This design was run with a modified .lib file in place of the original IHP SG13G2 PDK's. Gate delays, capacitances and power were changed (see the excerpt below), so these are not the results of the original IHP SG13G2. The PDK's .lef, .gds and wire RC files are unchanged.

<file path="src/rtl/i2c_target_if.sv">
// I2C target front end: synchronised and glitch-filtered SCL/SDA, START/STOP detection,
// 7-bit address match, write-byte reception and read-byte service via an open-drain SDA pull-down.
//
// state       | meaning
// IDLE        | bus free or not yet addressed
// ADDR        | shifting in address + R/W bit
// ADDR_ACK    | pulling SDA low for the address ACK
// WR          | shifting in a write byte
// WR_ACK      | pulling SDA low for the write-byte ACK
// RD          | driving a read byte, MSB first
// RD_ACK      | sampling the master's ACK/NACK
// WAIT_STOP   | not addressed or read ended; wait for START/STOP
module i2c_target_if #(
    parameter logic [6:0] ADDR        = 7'h42,
    parameter int         SYNC_STAGES = 2,
    parameter int         FILT        = 3
) (
    input  logic       clk,
    input  logic       rst_n,
    input  logic       scl_i,
    input  logic       sda_i,
    output logic       sda_oe,
    output logic [7:0] rx_data,
    output logic       rx_valid,
    output logic       rx_first,
    input  logic [7:0] tx_data,
    output logic       tx_req,
    output logic       busy
);
    localparam int FW = (FILT > 1) ? $clog2(FILT) : 1;
    localparam logic [FW-1:0] FLOAD = FW'(FILT - 1);

    typedef enum logic [2:0] {
        S_IDLE, S_ADDR, S_ADDR_ACK, S_WR, S_WR_ACK, S_RD, S_RD_ACK, S_WAIT_STOP
    } state_t;

    logic [SYNC_STAGES-1:0] scl_sync, sda_sync;
    logic [1:0]    raw, filt, filt_q;
    logic [FW-1:0] fcnt [2];
    logic          scl_f, sda_f, scl_q, sda_q;
    logic          rise, fall, start, stop;

    state_t     state, state_nxt;
    logic [2:0] bit_cnt, bit_cnt_nxt;
    logic [7:0] shift, shift_nxt, rx_data_nxt;
    logic       oe_q, oe_nxt, rx_valid_nxt, rx_first_nxt, busy_nxt;
    logic       armed, armed_nxt, phase, phase_nxt;

    always_ff @(posedge clk or negedge rst_n) begin
        if (!rst_n) begin
            scl_sync <= '1;
            sda_sync <= '1;
        end else begin
            scl_sync <= {scl_sync[SYNC_STAGES-2:0], scl_i};
            sda_sync <= {sda_sync[SYNC_STAGES-2:0], sda_i};
        end
    end

    assign raw = {scl_sync[SYNC_STAGES-1], sda_sync[SYNC_STAGES-1]};

    // A new level is accepted only after FILT consecutive differing samples.
    always_ff @(posedge clk or negedge rst_n) begin
        if (!rst_n) begin
            filt   <= 2'b11;
            filt_q <= 2'b11;
            for (int i = 0; i < 2; i++) fcnt[i] <= FLOAD;
        end else begin
            filt_q <= filt;
            for (int i = 0; i < 2; i++) begin
                if (raw[i] == filt[i]) begin
                    fcnt[i] <= FLOAD;
                end else if (fcnt[i] == '0) begin
                    filt[i] <= raw[i];
                    fcnt[i] <= FLOAD;
                end else begin
                    fcnt[i] <= fcnt[i] - FW'(1);
                end
            end
        end
    end

    assign scl_f = filt[1];
    assign sda_f = filt[0];
    assign scl_q = filt_q[1];
    assign sda_q = filt_q[0];
    assign rise  = scl_f & ~scl_q;
    assign fall  = ~scl_f & scl_q;
    assign start = scl_f & scl_q & sda_q & ~sda_f;
    assign stop  = scl_f & scl_q & ~sda_q & sda_f;

    always_ff @(posedge clk or negedge rst_n) begin
        if (!rst_n) begin
            state    <= S_IDLE;
            bit_cnt  <= 3'd7;
            shift    <= '0;
            oe_q     <= 1'b0;
            rx_data  <= '0;
            rx_valid <= 1'b0;
            rx_first <= 1'b0;
            busy     <= 1'b0;
            armed    <= 1'b0;
            phase    <= 1'b0;
        end else begin
            state    <= state_nxt;
            bit_cnt  <= bit_cnt_nxt;
            shift    <= shift_nxt;
            oe_q     <= oe_nxt;
            rx_data  <= rx_data_nxt;
            rx_valid <= rx_valid_nxt;
            rx_first <= rx_first_nxt;
            busy     <= busy_nxt;
            armed    <= armed_nxt;
            phase    <= phase_nxt;
        end
    end

    // tx_req is combinational so tx_data is latched in the very clk the fall is seen.
    always_comb begin
        state_nxt    = state;
        bit_cnt_nxt  = bit_cnt;
        shift_nxt    = shift;
        oe_nxt       = oe_q;
        rx_data_nxt  = rx_data;
        rx_valid_nxt = 1'b0;
        rx_first_nxt = rx_first;
        busy_nxt     = busy;
        armed_nxt    = armed;
        phase_nxt    = phase;
        tx_req       = 1'b0;
        if (stop) begin
            state_nxt = S_IDLE;
            oe_nxt    = 1'b0;
            busy_nxt  = 1'b0;
            phase_nxt = 1'b0;
        end else if (start) begin
            state_nxt   = S_ADDR;
            bit_cnt_nxt = 3'd7;
            oe_nxt      = 1'b0;
            phase_nxt   = 1'b0;
        end else begin
            case (state)
                S_IDLE: ;
                S_ADDR: if (rise) begin
                    shift_nxt = {shift[6:0], sda_f};
                    if (bit_cnt == 3'd0) begin
                        phase_nxt = 1'b0;
                        if (shift[6:0] == ADDR) begin
                            state_nxt = S_ADDR_ACK;
                            busy_nxt  = 1'b1;
                        end else begin
                            state_nxt = S_WAIT_STOP;
                            busy_nxt  = 1'b0;
                        end
                    end else begin
                        bit_cnt_nxt = bit_cnt - 3'd1;
                    end
                end
                S_ADDR_ACK: if (fall) begin
                    if (!phase) begin
                        oe_nxt    = 1'b1;
                        phase_nxt = 1'b1;
                    end else begin
                        phase_nxt   = 1'b0;
                        bit_cnt_nxt = 3'd7;
                        if (shift[0]) begin
                            tx_req    = 1'b1;
                            shift_nxt = {tx_data[6:0], 1'b0};
                            oe_nxt    = ~tx_data[7];
                            state_nxt = S_RD;
                        end else begin
                            oe_nxt    = 1'b0;
                            armed_nxt = 1'b1;
                            state_nxt = S_WR;
                        end
                    end
                end
                S_WR: if (rise) begin
                    shift_nxt = {shift[6:0], sda_f};
                    if (bit_cnt == 3'd0) begin
                        rx_data_nxt  = {shift[6:0], sda_f};
                        rx_valid_nxt = 1'b1;
                        rx_first_nxt = armed;
                        armed_nxt    = 1'b0;
                        phase_nxt    = 1'b0;
                        state_nxt    = S_WR_ACK;
                    end else begin
                        bit_cnt_nxt = bit_cnt - 3'd1;
                    end
                end
                S_WR_ACK: if (fall) begin
                    if (!phase) begin
                        oe_nxt    = 1'b1;
                        phase_nxt = 1'b1;
                    end else begin
                        oe_nxt      = 1'b0;
                        phase_nxt   = 1'b0;
                        bit_cnt_nxt = 3'd7;
                        state_nxt   = S_WR;
                    end
                end
                S_RD: if (fall) begin
                    if (bit_cnt == 3'd0) begin
                        oe_nxt    = 1'b0;
                        phase_nxt = 1'b0;
                        state_nxt = S_RD_ACK;
                    end else begin
                        bit_cnt_nxt = bit_cnt - 3'd1;
                        shift_nxt   = {shift[6:0], 1'b0};
                        oe_nxt      = ~shift[7];
                    end
                end
                S_RD_ACK: begin
                    if (rise && !phase) begin
                        if (sda_f) begin
                            state_nxt = S_WAIT_STOP;
                            busy_nxt  = 1'b0;
                        end else begin
                            phase_nxt = 1'b1;
                        end
                    end else if (fall && phase) begin
                        tx_req      = 1'b1;
                        shift_nxt   = {tx_data[6:0], 1'b0};
                        oe_nxt      = ~tx_data[7];
                        bit_cnt_nxt = 3'd7;
                        phase_nxt   = 1'b0;
                        state_nxt   = S_RD;
                    end
                end
                S_WAIT_STOP: oe_nxt = 1'b0;
                default: state_nxt = S_IDLE;
            endcase
        end
    end

    assign sda_oe = oe_q & ~start & ~stop;

endmodule
</file>
<file path="config.mk">
export PLATFORM = ihp-sg13g2
export DESIGN_NAME = i2c_target_if
export DESIGN_NICKNAME = d
export VERILOG_FILES = /design/src/rtl/i2c_target_if.sv
export SDC_FILE = /design/constraint.sdc
export NUM_CORES = 1
export LEC_CHECK = 0
export BUFFER_PORTS_ARGS = -buffer_cell sg13g2_buf_4
export CAP_MARGIN = 20
export CORE_ASPECT_RATIO = 1.1
export CORE_MARGIN = 24
export CORE_UTILIZATION = 54
export DETAILED_ROUTE_END_ITERATION = 12
export GPL_TIMING_DRIVEN = 1
export LIB_FILES = /design/modified/sg13g2_stdcell_typ_1p20V_25C.lib
export PLACE_DENSITY_LB_ADDON = 0.1
export SYNTH_ARGS = -nofsm -noshare
export SYNTH_HDL_FRONTEND = slang
export SYNTH_SLANG_ARGS = --single-unit
</file>
<file path="constraint.sdc">
create_clock -name clk -period 2.1 [get_ports clk]
set_clock_uncertainty 0.1 [all_clocks]
set_input_delay 0.315 -clock clk [delete_from_list [all_inputs] [get_ports clk]]
set_output_delay 0.315 -clock clk [all_outputs]
set_load 0.02 [all_outputs]
</file>
<file path="ihp-sg13g2_excerpts/config.mk">
# Excerpt of ihp-sg13g2/config.mk
# A value set with ?= is a default, which the design's own settings replace.
export DONT_USE_CELLS += \
sg13g2_lgcp_1 \
sg13g2_sighold \
sg13g2_slgcp_1 \
sg13g2_dfrbp_2
export IO_PLACER_V ?= Metal2
export IO_PLACER_H ?= Metal3
export MIN_ROUTING_LAYER    ?= Metal2
export MAX_ROUTING_LAYER    ?= Metal5
</file>
<file path="ihp-sg13g2_excerpts/tech.lef">
# Excerpt of ihp-sg13g2/lef/sg13g2_tech.lef
LAYER Metal1
  TYPE ROUTING ;
  DIRECTION HORIZONTAL ;
  PITCH 0.42 ;
  WIDTH 0.16 ;
END Metal1
LAYER Metal2
  TYPE ROUTING ;
  DIRECTION VERTICAL ;
  PITCH 0.48 ;
  WIDTH 0.20 ;
END Metal2
LAYER Metal3
  TYPE ROUTING ;
  DIRECTION HORIZONTAL ;
  PITCH 0.42 ;
  WIDTH 0.20 ;
END Metal3
LAYER Metal4
  TYPE ROUTING ;
  DIRECTION VERTICAL ;
  PITCH 0.48 ;
  WIDTH 0.20 ;
END Metal4
LAYER Metal5
  TYPE ROUTING ;
  DIRECTION HORIZONTAL ;
  PITCH 0.42 ;
  WIDTH 0.20 ;
END Metal5
# Excerpt of ihp-sg13g2/lef/sg13g2_stdcell.lef
SITE CoreSite
  CLASS CORE ;
  SIZE 0.48 BY 3.78 ;
END CoreSite
</file>
<file path="ihp-sg13g2_excerpts/setRC.tcl">
# Excerpt of ihp-sg13g2/setRC.tcl
# Resistance in kohm and capacitance in pF, per um of wire. Final timing uses extracted values instead.
set_layer_rc -layer Metal2 -resistance 2.53519E-03 -capacitance 1.69121E-04
set_layer_rc -layer Metal3 -resistance 1.54329E-03 -capacitance 1.82832E-04
set_layer_rc -layer Metal4 -resistance 6.31424E-04 -capacitance 1.66454E-04
set_layer_rc -layer Metal5 -resistance 6.84051E-04 -capacitance 8.57431E-05
set_wire_rc -signal -resistance 2.07259E-03 -capacitance 1.73072E-04
set_wire_rc -clock -resistance 2.48603E-03 -capacitance 1.44812E-04
</file>
<file path="ihp-sg13g2_excerpts/modified/cells.lib">
/* modified .lib (not the original values) */
/* Excerpt of the modified library that the flow read. It holds, for a selection of cell families,
   the type with the most total area after synthesis (run 1). It also covers part of the worst setup
   path after layout (run 1). Delay tables are given for some arcs of that path, cut to the rows and
   columns near its slews and loads. Of an arc's conditions, only those that set its delay on the
   path are kept. Further tables are examples, with their first few index points only. Other cells,
   attributes and tables are omitted. */
/* /design/modified/sg13g2_stdcell_typ_1p20V_25C.lib (modified) */
library (sg13g2_stdcell_typ_1p20V_25C) {
  delay_model : table_lookup;
  capacitive_load_unit (1,pf);
  leakage_power_unit : "1pW";
  time_unit : "1ns";
  voltage_unit : "1V";
  nom_voltage : 1.2;
  power_lut_template (POWER_7x7ds1) {
    variable_1 : input_transition_time;
    variable_2 : total_output_net_capacitance;
  }
  lu_table_template (TIMING_DELAY_7x7ds1) {
    variable_1 : input_net_transition;
    variable_2 : total_output_net_capacitance;
  }
  power_lut_template (passive_POWER_7x1ds1) {
    variable_1 : input_transition_time;
  }
  cell (sg13g2_a21o_1) {
    area : 12.7008;
    pin (X) {
      direction : "output";
      function : "((A1*A2)+B1)";
      timing () {
        related_pin : "B1";
        timing_sense : positive_unate;
        timing_type : combinational;
        when : "(A1 * !A2)";
        cell_rise (TIMING_DELAY_7x7ds1) {
          index_1 ("0.0186, 0.0966, 0.174");
          index_2 ("0.001, 0.0234");
          values ( \
            "0.0745804, 0.168047", \
            "0.122598, 0.218264", \
            "0.152562, 0.251519" \
          );
        }
      }
    }
    pin (A1) {
      direction : "input";
      capacitance : 0.00241865;
    }
    pin (A2) {
      direction : "input";
      capacitance : 0.00249853;
    }
    pin (B1) {
      direction : "input";
      capacitance : 0.00234215;
    }
  }
  cell (sg13g2_a21oi_1) {
    area : 9.072;
    cell_leakage_power : 109.898;
    pin (Y) {
      direction : "output";
      function : "!((A1*A2)+B1)";
      internal_power () {
        related_pin : "B1";
        rise_power (POWER_7x7ds1) {
          index_1 ("0.0186, 0.0966, 0.174");
          index_2 ("0.001, 0.0234, 0.039");
          values ( \
            "0.00412294, 0.00494555, 0.00486967", \
            "0.00401366, 0.00448802, 0.00457632", \
            "0.00429677, 0.00434728, 0.00445668" \
          );
        }
      }
    }
    pin (A1) {
      direction : "input";
      capacitance : 0.00268239;
    }
    pin (A2) {
      direction : "input";
      capacitance : 0.00271405;
    }
    pin (B1) {
      direction : "input";
      capacitance : 0.00256168;
    }
  }
  cell (sg13g2_and2_1) {
    area : 9.072;
    cell_leakage_power : 162.38;
    pin (X) {
      direction : "output";
      function : "(A*B)";
    }
    pin (A) {
      direction : "input";
      capacitance : 0.00274596;
    }
    pin (B) {
      direction : "input";
      capacitance : 0.00273901;
    }
  }
  cell (sg13g2_and4_2) {
    area : 16.3296;
    pin (X) {
      direction : "output";
      function : "(A*B*C*D)";
      timing () {
        related_pin : "C";
        timing_sense : positive_unate;
        timing_type : combinational;
        cell_rise (TIMING_DELAY_7x7ds1) {
          index_1 ("0.0966, 0.174");
          index_2 ("0.001, 0.0468, 0.078");
          values ( \
            "0.291586, 0.441734, 0.514126", \
            "0.326962, 0.478847, 0.550822" \
          );
        }
      }
    }
    pin (A) {
      direction : "input";
      capacitance : 0.00256356;
    }
    pin (B) {
      direction : "input";
      capacitance : 0.00269199;
    }
    pin (C) {
      direction : "input";
      capacitance : 0.00268962;
    }
    pin (D) {
      direction : "input";
      capacitance : 0.00269687;
    }
  }
  cell (sg13g2_buf_2) {
    area : 9.072;
    cell_leakage_power : 170.652;
    pin (X) {
      direction : "output";
      function : "A";
    }
    pin (A) {
      direction : "input";
      capacitance : 0.00259307;
    }
  }
  cell (sg13g2_buf_8) {
    area : 23.5872;
    pin (X) {
      direction : "output";
      function : "A";
      timing () {
        related_pin : "A";
        timing_sense : positive_unate;
        timing_type : combinational;
        cell_fall (TIMING_DELAY_7x7ds1) {
          index_1 ("0.0186, 0.0966");
          index_2 ("0.001, 0.1872, 0.312");
          values ( \
            "0.109061, 0.22245, 0.284242", \
            "0.173343, 0.288825, 0.350721" \
          );
        }
      }
    }
    pin (A) {
      direction : "input";
      capacitance : 0.00848012;
    }
  }
  cell (sg13g2_dfrbpq_1) {
    area : 48.9888;
    cell_leakage_power : 433.939;
    pin (Q) {
      direction : "output";
      function : "IQ";
    }
    pin (CLK) {
      direction : "input";
      capacitance : 0.00288047;
      internal_power () {
        rise_power (passive_POWER_7x1ds1) {
          index_1 ("0.0186, 0.0966");
          values ( \
            "0.0129248, 0.0124728" \
          );
        }
      }
    }
    pin (D) {
      direction : "input";
      capacitance : 0.0014764;
    }
    pin (RESET_B) {
      direction : "input";
      capacitance : 0.00529013;
    }
    ff (IQ,IQN) {
      clear : "RESET_B'";
      clocked_on : "CLK";
      next_state : "D";
    }
  }
  cell (sg13g2_dfrbpq_2) {
    area : 50.8032;
    pin (Q) {
      direction : "output";
      function : "IQ";
      timing () {
        related_pin : "CLK";
        timing_sense : non_unate;
        timing_type : rising_edge;
        cell_fall (TIMING_DELAY_7x7ds1) {
          index_1 ("0.0186, 0.0966, 0.174");
          index_2 ("0.001, 0.0468, 0.078");
          values ( \
            "0.235182, 0.323128, 0.372561", \
            "0.288166, 0.37601, 0.425497", \
            "0.32386, 0.411697, 0.46119" \
          );
        }
      }
    }
    pin (CLK) {
      direction : "input";
      capacitance : 0.00289022;
    }
    pin (D) {
      direction : "input";
      capacitance : 0.00148021;
    }
    pin (RESET_B) {
      direction : "input";
      capacitance : 0.00533595;
    }
    ff (IQ,IQN) {
      clear : "RESET_B'";
      clocked_on : "CLK";
      next_state : "D";
    }
  }
  cell (sg13g2_inv_1) {
    area : 5.4432;
    cell_leakage_power : 92.6147;
    pin (Y) {
      direction : "output";
      function : "!(A)";
      timing () {
        related_pin : "A";
        timing_sense : negative_unate;
        timing_type : combinational;
        cell_rise (TIMING_DELAY_7x7ds1) {
          index_1 ("0.0186, 0.0966");
          index_2 ("0.001, 0.0234");
          values ( \
            "0.0240607, 0.0993294", \
            "0.0466051, 0.149033" \
          );
        }
      }
    }
    pin (A) {
      direction : "input";
      capacitance : 0.00246601;
    }
  }
  cell (sg13g2_mux2_1) {
    area : 18.144;
    cell_leakage_power : 246.339;
    pin (X) {
      direction : "output";
      function : "(!S*A0)+(S*A1)";
      timing () {
        related_pin : "A0";
        timing_sense : positive_unate;
        timing_type : combinational;
        cell_rise (TIMING_DELAY_7x7ds1) {
          index_1 ("0.0186, 0.0966, 0.174");
          index_2 ("0.001, 0.0234, 0.039");
          values ( \
            "0.0762072, 0.144328, 0.187146", \
            "0.110464, 0.178905, 0.221816", \
            "0.133775, 0.203078, 0.246127" \
          );
        }
      }
      internal_power () {
        related_pin : "S";
        rise_power (POWER_7x7ds1) {
          index_1 ("0.0186, 0.0966, 0.174");
          index_2 ("0.001, 0.0234, 0.039");
          values ( \
            "0.0127982, 0.0133349, 0.0133737", \
            "0.0126695, 0.0131789, 0.0132612", \
            "0.0126255, 0.0130351, 0.0131219" \
          );
        }
      }
    }
    pin (A0) {
      direction : "input";
      capacitance : 0.00278055;
    }
    pin (A1) {
      direction : "input";
      capacitance : 0.00288461;
    }
    pin (S) {
      direction : "input";
      capacitance : 0.00505031;
    }
  }
  cell (sg13g2_nand2_1) {
    area : 7.2576;
    cell_leakage_power : 79.6207;
    pin (Y) {
      direction : "output";
      function : "!(A*B)";
    }
    pin (A) {
      direction : "input";
      capacitance : 0.00271277;
    }
    pin (B) {
      direction : "input";
      capacitance : 0.00279943;
    }
  }
  cell (sg13g2_nand4_1) {
    area : 10.8864;
    pin (Y) {
      direction : "output";
      function : "!(A*B*C*D)";
      timing () {
        related_pin : "A";
        timing_sense : negative_unate;
        timing_type : combinational;
        cell_fall (TIMING_DELAY_7x7ds1) {
          index_1 ("0.0186, 0.0966, 0.174");
          index_2 ("0.001, 0.0234");
          values ( \
            "0.0565708, 0.233848", \
            "0.082451, 0.266806", \
            "0.100686, 0.299718" \
          );
        }
      }
    }
    pin (A) {
      direction : "input";
      capacitance : 0.00269877;
    }
    pin (B) {
      direction : "input";
      capacitance : 0.00282972;
    }
    pin (C) {
      direction : "input";
      capacitance : 0.00284733;
    }
    pin (D) {
      direction : "input";
      capacitance : 0.00281938;
    }
  }
  cell (sg13g2_nor2b_2) {
    area : 12.7008;
    pin (Y) {
      direction : "output";
      function : "!(A+!B_N)";
      timing () {
        related_pin : "A";
        timing_sense : negative_unate;
        timing_type : combinational;
        cell_rise (TIMING_DELAY_7x7ds1) {
          index_1 ("0.0186, 0.0966");
          index_2 ("0.001, 0.0468");
          values ( \
            "0.0331797, 0.180271", \
            "0.0554097, 0.218422" \
          );
        }
      }
    }
    pin (A) {
      direction : "input";
      capacitance : 0.00708956;
    }
    pin (B_N) {
      direction : "input";
      capacitance : 0.00335059;
    }
  }
  cell (sg13g2_nor3_1) {
    area : 9.072;
    cell_leakage_power : 98.8875;
    pin (Y) {
      direction : "output";
      function : "!(A+B+C)";
    }
    pin (A) {
      direction : "input";
      capacitance : 0.00376372;
    }
    pin (B) {
      direction : "input";
      capacitance : 0.00377783;
    }
    pin (C) {
      direction : "input";
      capacitance : 0.00362345;
    }
  }
  cell (sg13g2_o21ai_1) {
    area : 9.072;
    cell_leakage_power : 113.976;
    pin (Y) {
      direction : "output";
      function : "!((A1+A2)*B1)";
      timing () {
        related_pin : "A1";
        timing_sense : negative_unate;
        timing_type : combinational;
        cell_rise (TIMING_DELAY_7x7ds1) {
          index_1 ("0.0186, 0.0966, 0.174");
          index_2 ("0.001, 0.0234, 0.039");
          values ( \
            "0.0862255, 0.288479, 0.426969", \
            "0.122999, 0.330281, 0.469137", \
            "0.14691, 0.366057, 0.505421" \
          );
        }
      }
    }
    pin (A1) {
      direction : "input";
      capacitance : 0.00293325;
    }
    pin (A2) {
      direction : "input";
      capacitance : 0.00290632;
    }
    pin (B1) {
      direction : "input";
      capacitance : 0.00279238;
    }
  }
  cell (sg13g2_or3_1) {
    area : 12.7008;
    cell_leakage_power : 109.731;
    pin (X) {
      direction : "output";
      function : "(A+B+C)";
    }
    pin (A) {
      direction : "input";
      capacitance : 0.00298336;
    }
    pin (B) {
      direction : "input";
      capacitance : 0.00290677;
    }
    pin (C) {
      direction : "input";
      capacitance : 0.00276354;
    }
  }
  cell (sg13g2_or4_2) {
    area : 16.3296;
    pin (X) {
      direction : "output";
      function : "(A+B+C+D)";
      timing () {
        related_pin : "B";
        timing_sense : positive_unate;
        timing_type : combinational;
        cell_rise (TIMING_DELAY_7x7ds1) {
          index_1 ("0.0966, 0.174");
          index_2 ("0.001, 0.0468");
          values ( \
            "0.170256, 0.27578", \
            "0.214962, 0.323134" \
          );
        }
      }
    }
    pin (A) {
      direction : "input";
      capacitance : 0.00295311;
    }
    pin (B) {
      direction : "input";
      capacitance : 0.0028694;
    }
    pin (C) {
      direction : "input";
      capacitance : 0.00283302;
    }
    pin (D) {
      direction : "input";
      capacitance : 0.00273477;
    }
  }
  cell (sg13g2_xnor2_1) {
    area : 14.5152;
    cell_leakage_power : 338.895;
    pin (Y) {
      direction : "output";
      function : "!(A^B)";
      timing () {
        related_pin : "A";
        timing_sense : non_unate;
        timing_type : combinational;
        cell_rise (TIMING_DELAY_7x7ds1) {
          index_1 ("0.0186, 0.0966, 0.174");
          index_2 ("0.001, 0.0234");
          values ( \
            "0.0799623, 0.27403", \
            "0.120449, 0.321317", \
            "0.145599, 0.362159" \
          );
        }
      }
    }
    pin (A) {
      direction : "input";
      capacitance : 0.00489096;
    }
    pin (B) {
      direction : "input";
      capacitance : 0.00442683;
    }
  }
}
</file>
The following results are with the modified .lib, not the original.
## Use of the excerpt's cells after synthesis (run 1)

Cells by type:

| cell | count | area of all instances (µm²) |
|---|---|---|
| dfrbpq_1 | 40 | 1959.6 |
| mux2_1 | 29 | 526.2 |
| a21oi_1 | 13 | 117.9 |
| nor3_1 | 13 | 117.9 |
| o21ai_1 | 13 | 117.9 |
| nand2_1 | 16 | 116.1 |
| nand4_1 | 6 | 65.3 |
| buf_2 | 7 | 63.5 |
| inv_1 | 9 | 49.0 |
| xnor2_1 | 3 | 43.5 |
| a21o_1 | 3 | 38.1 |
| nor2b_2 | 3 | 38.1 |
| and2_1 | 4 | 36.3 |
| or3_1 | 2 | 25.4 |
| buf_8 | 1 | 23.6 |
| and4_2 | 1 | 16.3 |
| or4_2 | 1 | 16.3 |
| other types (14) | 58 | 576.9 |
| total | 222 | 3948.0 |

## Cell delays on the worst setup path of the routed design (run 1)

Loads are pin plus wire capacitance. Wire resistance can move a delay away from a plain table lookup.

- Path kind: register to register
- Launch clock arrival: 0.4271 ns

Arc by arc:

| cell | pins | edge in and out | wire delay to the input (ns) | input slew (ns) | fanout | load (pF) | cell delay (ns) |
|---|---|---|---|---|---|---|---|
| dfrbpq_2 | CLK -> Q | rise -> fall | 0.0000 | 0.0706 | 2 | 0.0149 | 0.2971 |
| buf_8 | A -> X | fall -> fall | 0.0001 | 0.0504 | 7 | 0.0337 | 0.1551 |
| nor2b_2 | A -> Y | fall -> rise | 0.0008 | 0.0490 | 7 | 0.0333 | 0.1495 |
| and4_2 | C -> X | rise -> rise | 0.0004 | 0.1650 | 4 | 0.0213 | 0.3900 |
| or4_2 | B -> X | rise -> rise | 0.0001 | 0.1155 | 3 | 0.0137 | 0.2106 |
| nand4_1 | A -> Y | rise -> fall | 0.0002 | 0.0685 | 4 | 0.0171 | 0.2036 |
| nor3_1 | B -> Y | fall -> rise | 0.0003 | 0.2141 | 1 | 0.0043 | 0.1620 |
| a21o_1 | B1 -> X | rise -> rise | 0.0000 | 0.1210 | 1 | 0.0035 | 0.1427 |

- Data arrival time: 2.1397 ns
- Required time: 2.2684 ns
- Slack: 0.1288 ns

The following results are with the modified .lib, not the original.
==> impl_metrics.json, run 1 <==
{
  "synth_top_area_cell": "dfrbpq_1",
  "synth-seq-cells": 40,
  "drt-pass1-iter-count": 4,
  "htree_levels": 3,
  "fin_nets": 287,
  "die-area_um2": 17800,
  "fp.dieH_um": 138,
  "yosys.area_share.simple_pct": 22.9,
  "worst_pin_slew_ns": 0.483,
  "cts_made_buffers": 9,
  "drive_above_1_share_pct": 19.4,
  "port_buffers": 24,
  "critPathCaptureType": "register",
  "drc": 0,
  "vias_per_cell": 6.85,
  "seqCellArea_um2": 1970,
  "drv_cap": 0,
  "synthTopCellsByArea": "dfrbpq_1 50%, mux2_1 13%, a21oi_1 3.0%, nor3_1 3.0%, o21ai_1 3.0%",
  "initial_utilization_pct": 56.0,
  "place_hpwl_um": 5430,
  "grt_usage_pct": 5.73,
  "nWellTaps": 0,
  "core.rowCount": 23,
  "total_power_mw": 3.60,
  "pin_count": 25,
  "postSynthAreaPerCell_um2": 17.8,
  "synth_cells": 222,
  "dp.cells": 260,
  "grt_max_degree": 9,
  "stdcell_count": 273,
  "multi_input_area_um2": 1810,
  "fin_crit_sh_pct": 93.9,
  "wirelength_um": 6990,
  "synth_cell_type_count": 31,
  "worstHoldPathType": "in -> reg",
  "p_leak_nw": 173,
  "drt_iter0_drc": 189,
  "fmax_mhz": 507,
  "core_um2": 7050,
  "clock_latency_ns": 0.44,
  "synth_xor_area_share_pct": 1.47,
  "grt_pass1_vias": 1855,
  "synth_comb_area_leader": "simple AND/OR/NAND/NOR gates",
  "min_period_ns": 1.97,
  "ir_worst_vdd_v": 0.00549,
  "syn_area_um2": 3950,
  "crit_type": "reg -> reg",
  "cp.arrival_ns": 2.14,
  "grt_pass1_wl_um": 11400,
  "fin_ws_ns": 0.129,
  "place_congestion": 0.472,
  "grt_overflow": 0,
  "fanout_violations": 0,
  "synth_top_area_share_pct": 49.6,
  "cts_sinks": 40,
  "hold_violations": 0,
  "startpoint_type": "register",
  "synth.area.mux_share_pct": 13.3,
  "syn_to_final_growth_pct": 16.9,
  "clockRootBuffer": "buf_4",
  "setup_viol": 0,
  "die_w_um": 130,
  "clkTransAtPathRegs_ns": 0.07,
  "critPathRequiredTime_ns": 2.27,
  "worst-path-max-fanout": 7,
  "yosys_most_used_dff": "dfrbpq_1",
  "outcome": "finished clean",
  "antenna_left": 0,
  "ys_warn_count": 1,
  "timing.setup.tns_ns": 0,
  "fill_cells": 345,
  "syn_nets": 234,
  "antenna_found_initial": 0,
  "wl_per_cell_um": 25.6,
  "diodes": 0,
  "synth_compound_area_share_pct": 8.13,
  "preCtsSetupSlack_ns": 0.176,
  "ctsLongestPathBuffers": 2,
  "drv_slew": 0,
  "relSlewSlack_pct": 80.7,
  "powerDensity_nw_per_um2": 781,
  "vias": 1869,
  "ys_seq_area_share_pct": 49.6,
  "cts_tree": "built",
  "hold_ws_ns": 0.130
}
## flip-flops by register name (all words and copies together), names as in the netlist
name and flops:
scl_sync 2, fcnt 4, rx_valid 1, oe_q 1
rx_first 1, filt 2, filt_q 2, phase 1
shift 8, rx_data 8, sda_sync 2, busy 1
state 3, bit_cnt 3, armed 1
## cells in the final DEF (no fill, tap or decap), types with 4 or more instances in the layout
master	instances
nor3_1	13
buf_4	34
nand3_1	4
mux2_1	29
nor4_1	5
dfrbpq_2	6
inv_1	9
nand2b_1	10
nand2_1	16
o21ai_1	13
nor2b_1	11
and2_1	4
a21oi_1	13
nand4_1	6
dfrbpq_1	34
buf_1	18
buf_8	4
nor2_1	11
buf_2	4
## layout make-up
| class | instances | area share (%) |
|---|---|---|
| sequential | 40 | 42.7 |
| multi-input combinational | 162 | 39.2 |
| timing repair buffer | 53 | 14.2 |
| clock buffer | 9 | 2.83 |
| inverter | 9 | 1.06 |
## worst paths after layout
kind / slack, ns / depth (start not counted) / from / end
max: 0.13 / 7 / filt[1] / state[0]
min in group asynchronous: 0.14 / 1 / rst_n / shift[7]
min: 0.13 / 3 / tx_data[1] / shift[2]
min reg2reg: 0.18 / 0 / sda_sync[0] / sda_sync[1]
max reg2reg: 0.13 / 7 / filt[1] / state[0]
max in group asynchronous: 1.15 / 3 / rst_n / fcnt[1]
## cells by family (layout without fill, tap and decap cells)
group	count (synthesis)	in the layout
DFF	40	40
buffers and inverters	20	71
xor gates and xnor gates	4	4
and+or+nand+nor	96	96
AOI/OAI and AO/OA	33	33
muxes	29	29
## power by group
group,switching [mW],total (mW),internal (mW)
sequential,0.149,1.75,1.60
combinational,0.625,1.49,0.864
clock,0.163,0.363,0.199
total,0.937,3.60,2.67
## routing by layer
metal   track usage (%)  routed length [um]  vias up
Metal5                0                  14        -
Metal3             8.44                3020       93
Metal2             14.9                3450      845
Metal1                -                   -      927
Metal4            0.152                 506        4
## critical path, stage by stage (launching register included)
cell and delay, ns:
dfrbpq_2 0.30, buf_8 0.16, nor2b_2 0.15, and4_2 0.39, or4_2 0.21, nand4_1 0.20
nor3_1 0.16, a21o_1 0.14
## metrics by stage
step                      util, %  instance area [um^2]
after floorplan                 -                  3950
after detailed placement     62.2                  4380
after global placement       62.2                  4380
final                        65.4                  4620
after global routing         65.4                  4620
after CTS                    64.6                  4550
## Yosys cell counts, drive strengths merged (3+ instances only)
cell type / count
inv: 9
buf: 11
mux2: 29
nand4: 6
xnor2: 3
nor4: 5
nor2b: 14
dfrbpq: 40
a21oi: 13
a22oi: 3
nand3: 4
nor3: 13
and2: 4
nand3b: 3
o21ai: 13
a21o: 3
nand2: 16
nand2b: 10
nor2: 11
## timing repair
item,CTS,global route
resized for setup,4,9
pin swaps,1,1
endpoints found under the hold margin,2,0
hold buffers,2,0
setup buffers,1,2
gates cloned,0,0
setup endpoints to repair,2,4
Note: power is estimated with default switching activity, not from simulation.
==> inputs of run 2 (changes only) <==
- BUFFER_PORTS_ARGS: -buffer_cell sg13g2_buf_4 -> unset
- DONT_BUFFER_PORTS: unset -> 1
The following results are with the modified .lib, not the original.
==> run 2 against run 1 <==
  * The flow now finishes with violations (fanout limit)
  * Register-to-register slack improved by 0.02 ns
  * First-iteration DRC count decreased by 11%
  * Count of clock-buffer cells in the layout unchanged
  * Sequential share of layout area increased by 2.7 points
  * Non-clock buffer count decreased by 23
  * Largest cell class unchanged
==> impl_metrics.json, run 2 (same netlist as run 1, synthesis figures left out) <==
{
  "drv_cap": 0,
  "cts_sinks": 40,
  "wl_per_cell_um": 27.1,
  "place_hpwl_um": 5120,
  "r2r-start": "state[0]",
  "worst-path-max-fanout": 8,
  "hold_violations": 0,
  "critPathRequiredTime_ns": 2.19,
  "diodes": 0,
  "r2r_setup_slack_ns": 0.15,
  "fanout_violations": 1,
  "largestRegisters": "rx_data (8), shift (8), fcnt (4)",
  "place_congestion": 0.471,
  "drive_above_1_share_pct": 10.4,
  "startpoint_type": "register",
  "core.rowCount": 23,
  "hold_path_end": "shift[6]",
  "antenna_left": 0,
  "fin_nets": 264,
  "core_um2": 7050,
  "r2r_end": "bit_cnt[2]",
  "nWellTaps": 0,
  "stdcell_count": 250,
  "crit_type": "reg -> reg",
  "grt_overflow": 0,
  "hold_path_depth": 2,
  "timing.setup.tns_ns": 0,
  "wirelength_um": 6770,
  "port_buffers": 0,
  "outcome": "finished, violations left",
  "ctsLongestPathBuffers": 2,
  "grt_max_degree": 41,
  "p_leak_nw": 184,
  "setup_viol": 0,
  "fmax_mhz": 513,
  "pin_count": 25,
  "drv_slew": 0,
  "final_cell_mix": "37 x dfrbpq_1, 29 x mux2_1, 16 x nand2_1",
  "cts_made_buffers": 9,
  "fin_crit_sh_pct": 92.9,
  "clock_latency_ns": 0.42,
  "worstHoldPathType": "in -> reg",
  "grt_pass1_vias": 1660,
  "drc": 0,
  "critPathCaptureType": "register",
  "grt_usage_pct": 5.57,
  "vias_per_cell": 6.73,
  "fill_cells": 367,
  "powerDensity_nw_per_um2": 815,
  "htree_levels": 3,
  "min_period_ns": 1.95,
  "antenna_found_initial": 0,
  "drt_iter0_drc": 169,
  "drt-pass1-iter-count": 4,
  "worst_pin_slew_ns": 0.492,
  "failed_checks": "fanout limit",
  "relSlewSlack_pct": 80.4,
  "vias": 1683,
  "dp.cells": 231,
  "rsz0062_at_grt": "false",
  "clkTransAtPathRegs_ns": 0.07,
  "die-area_um2": 17800,
  "cts_tree": "built",
  "ir_worst_vdd_v": 0.00591,
  "hold_ws_ns": 0.0502,
  "r2r_cells": 7,
  "fp.dieH_um": 138,
  "final_common_cell": "dfrbpq_1",
  "clockRootBuffer": "buf_4",
  "min-delay-start": "tx_data[5]",
  "grt_pass1_wl_um": 10900,
  "fin_util_pct": 61.4,
  "cp.arrival_ns": 2.04,
  "syn_to_final_growth_pct": 9.70,
  "die_w_um": 130,
  "initial_utilization_pct": 56.0
}
## run 2: cell types whose count changed in the layout (fill, tap and decap cells not counted), sizes merged
cell,delta
dlygate4sd3,+6
buf,-29
## run 2: metrics by stage
step | cell area, um^2 | power (mW) | setup slack (ns)
floorplan | 3950 | 2.88 | 0.415
global placement | 3980 | 3.07 | 0.189
detailed placement | 3980 | 3.10 | 0.0712
CTS | 4140 | 3.46 | 0.00805
global route | 4330 | 3.73 | 0.00662
finish | 4330 | 3.53 | 0.149
## run 2: cell type report
| cell class | instances | area (um^2) | share of cell area [%] |
|---|---|---|---|
| clock buffers | 9 | 131 | 3.02 |
| inverters | 9 | 49.0 | 1.13 |
| multi-input cells | 162 | 1810 | 41.9 |
| flip-flops and latches | 40 | 1970 | 45.4 |
| repair buffers | 30 | 374 | 8.63 |
## run 2: worst max path at each step
stage | startpoint | end | slack, ns | cells after the start
after floorplan | state[2] | shift[2] | 0.42 | 6
after global placement | state[2] | bit_cnt[2] | 0.19 | 7
after detailed placement | state[0] | bit_cnt[2] | 0.07 | 7
after CTS | filt[0] | sda_oe | 0.008 | 3
after global routing | state[0] | bit_cnt[2] | 0.007 | 7
final | state[0] | bit_cnt[2] | 0.15 | 7
## run 2: what timing repair did
action                                 CTS  global route
setup endpoints to repair                1             9
setup buffers                            0             1
pin swaps                                1             1
endpoints found under the hold margin   42            46
resized for setup                        1            12
hold buffers                             2             7
## run 2: worst max-delay path: stages, from the launching register on
cell,delay (ns)
dfrbpq_1,0.44
buf_8,0.27
and2_1,0.23
nand2_1,0.10
nand4_1,0.09
nor2b_1,0.16
nand3_1,0.11
a221oi_1,0.24
## run 2: layer usage
layer	track usage, %	vias to the layer above	wire length, um
Metal1	-	872	-
Metal4	0	0	227
Metal5	0	-	0
Metal2	14.0	774	3510
Metal3	8.73	37	3030
## run 2: where the power goes
part | internal [mW] | switching, mW
logic | 0.807 | 0.605
clock network | 0.199 | 0.156
registers | 1.60 | 0.165
total | 2.60 | 0.925
==> inputs of run 3 (changes only) <==
--- a/config.mk
+++ b/config.mk
@@ -8,6 +8,7 @@
 export CAP_MARGIN = 20
 export CORE_ASPECT_RATIO = 1.1
-export CORE_MARGIN = 24
+export CORE_MARGIN = 20
 export CORE_UTILIZATION = 54
+export CTS_CLUSTER_DIAMETER = 60
 export DETAILED_ROUTE_END_ITERATION = 12
 export DONT_BUFFER_PORTS = 1
==> constraint.sdc (replaced) <==
create_clock -name clk -period 2.1 [get_ports clk]
set_clock_uncertainty 0.1 [all_clocks]
set_input_delay 0 -clock clk [delete_from_list [all_inputs] [get_ports clk]]
set_output_delay 0 -clock clk [all_outputs]
set_load 0.02 [all_outputs]
The following results are with the modified .lib, not the original.
==> run 3 against run 2 <==
  * The run still ends with fanout limit unresolved
  * Critical path depth unchanged
  * Routed wire length barely moved
  * Core utilization grew 0.28 points
==> impl_metrics.json, run 3 (same netlist as run 1, synthesis figures left out) <==
{
  "grt_pass1_wl_um": 11100,
  "syn_to_final_growth_pct": 10.2,
  "core_um2": 7050,
  "relSlewSlack_pct": 82.8,
  "powerDensity_nw_per_um2": 805,
  "drt_iter0_drc": 132,
  "outcome": "finished, violations left",
  "fin_crit_sh_pct": 97.5,
  "failed_checks": "fanout limit",
  "critPathRequiredTime_ns": 2.20,
  "critPathCaptureType": "register",
  "clock_latency_ns": 0.43,
  "worstHoldPathType": "in -> reg",
  "hold_violations": 0,
  "grt_pass1_vias": 1693,
  "drv_slew": 0,
  "cts_setup_buffers": 0,
  "fanout_violations": 1,
  "grt_max_degree": 41,
  "vias": 1724,
  "nWellTaps": 0,
  "grt_usage_pct": 6.32,
  "worst-path-max-fanout": 7,
  "fill_cells": 358,
  "fin_nets": 265,
  "antenna_left": 0,
  "total_power_mw": 3.50,
  "worst_pin_slew_ns": 0.430,
  "drt-pass1-iter-count": 5,
  "pin_count": 25,
  "min_period_ns": 2.05,
  "grt_overflow": 0,
  "final_common_cell": "dfrbpq_1",
  "final_cell_mix": "39 x dfrbpq_1, 29 x mux2_1, 16 x nand2_1",
  "largestRegisters": "rx_data (8), shift (8), fcnt (4)",
  "cts_tree": "built",
  "setup_viol": 0,
  "crit_buf_inv": 1,
  "crit_chain": "buf_1, or2_1, a21o_1, nand4_1, nor2b_1, nand3_1, a221oi_1",
  "vias_per_cell": 6.87,
  "cp_top_family": "simple AND/OR/NAND/NOR gates",
  "ctsLongestPathBuffers": 2,
  "p_leak_nw": 185,
  "drc": 0,
  "initial_utilization_pct": 56.0,
  "crit_type": "reg -> reg",
  "htree_levels": 3,
  "clockRootBuffer": "buf_4",
  "cpMaxStageDelayCell": "dfrbpq_1",
  "ir_worst_vdd_v": 0.00709,
  "diodes": 0,
  "stdcell_count": 251,
  "clkTransAtPathRegs_ns": 0.09,
  "hold_ws_ns": 0.0227,
  "die-area_um2": 15800,
  "die_w_um": 122,
  "cp.arrival_ns": 2.15,
  "place_hpwl_um": 5080,
  "critPathMaxStageDelay_ns": 0.40,
  "drive_above_1_share_pct": 8.37,
  "cts_sinks": 40,
  "wirelength_um": 6770,
  "dp.cells": 230,
  "core.rowCount": 23,
  "drv_cap": 0,
  "fmax_mhz": 488,
  "wl_per_cell_um": 27.0,
  "fp.dieH_um": 130,
  "antenna_found_initial": 0,
  "port_buffers": 0,
  "cts_made_buffers": 9,
  "place_congestion": 0.470,
  "startpoint_type": "register"
}
## run 3: changes by cell type in the layout (fill, tap and decap cells not counted), sizes merged
cell | before | now
dlygate4sd3 | 8 | 11
buf | 31 | 29
## run 3: area by class of cell
cell class                      count  area, um^2  area share, %
Multi-Input combinational cell    162        1810           41.6
Inverter                            9        49.0           1.13
Sequential cell                    40        1960           45.1
Timing Repair Buffer               31         401           9.22
Clock buffer                        9         131           3.00
## run 3: worst min-delay path, delay by kind of cell
kind            cells  cell delay, ns
compound gates      3            0.24
simple gates        2            0.16
mux                 1            0.13
## run 3: through the flow
step / utilization, % / setup slack (ns) / setup TNS [ns] / area (um^2)
floorplan: - / 0.415 / 0 / 3950
global placement: 56.3 / 0.170 / 0 / 3970
detailed placement: 56.3 / 0.134 / 0 / 3970
CTS: 60.5 / 0.0360 / 0 / 4270
global route: 61.7 / -0.0205 / -0.0316 / 4350
finish: 61.7 / 0.0516 / 0 / 4350
## run 3: worst paths after layout
path	start	to	slack, ns	cells after the start
worst max-delay path	state[0]	bit_cnt[2]	0.05	7
worst min-delay path	tx_data[7]	oe_q	0.02	6
worst max register to register	state[0]	bit_cnt[2]	0.05	7
worst min register to register	sda_sync[0]	sda_sync[1]	0.19	0
max in group asynchronous	rst_n	shift[6]	1.21	2
min in group asynchronous	rst_n	bit_cnt[1]	0.63	2
## run 3: routing by layer
metal | wire (um) | GRT usage, % | share of wire [%]
Metal2 | 3600 | 16.7 | 53
Metal3 | 2810 | 9.30 | 42
Metal4 | 338 | 0 | 5.0
Metal5 | 22 | 0 | 0.32
## run 3: repair_timing
item,4_1_cts,5_1_grt
gates resized for setup,0,6
setup endpoints to repair,0,10
hold buffers,10,2
endpoints found under the hold margin,50,40
## run 3: report_power, final
| part | internal (mW) | switching, mW |
|---|---|---|
| logic | 0.789 | 0.592 |
| registers | 1.59 | 0.168 |
| clock network | 0.199 | 0.161 |
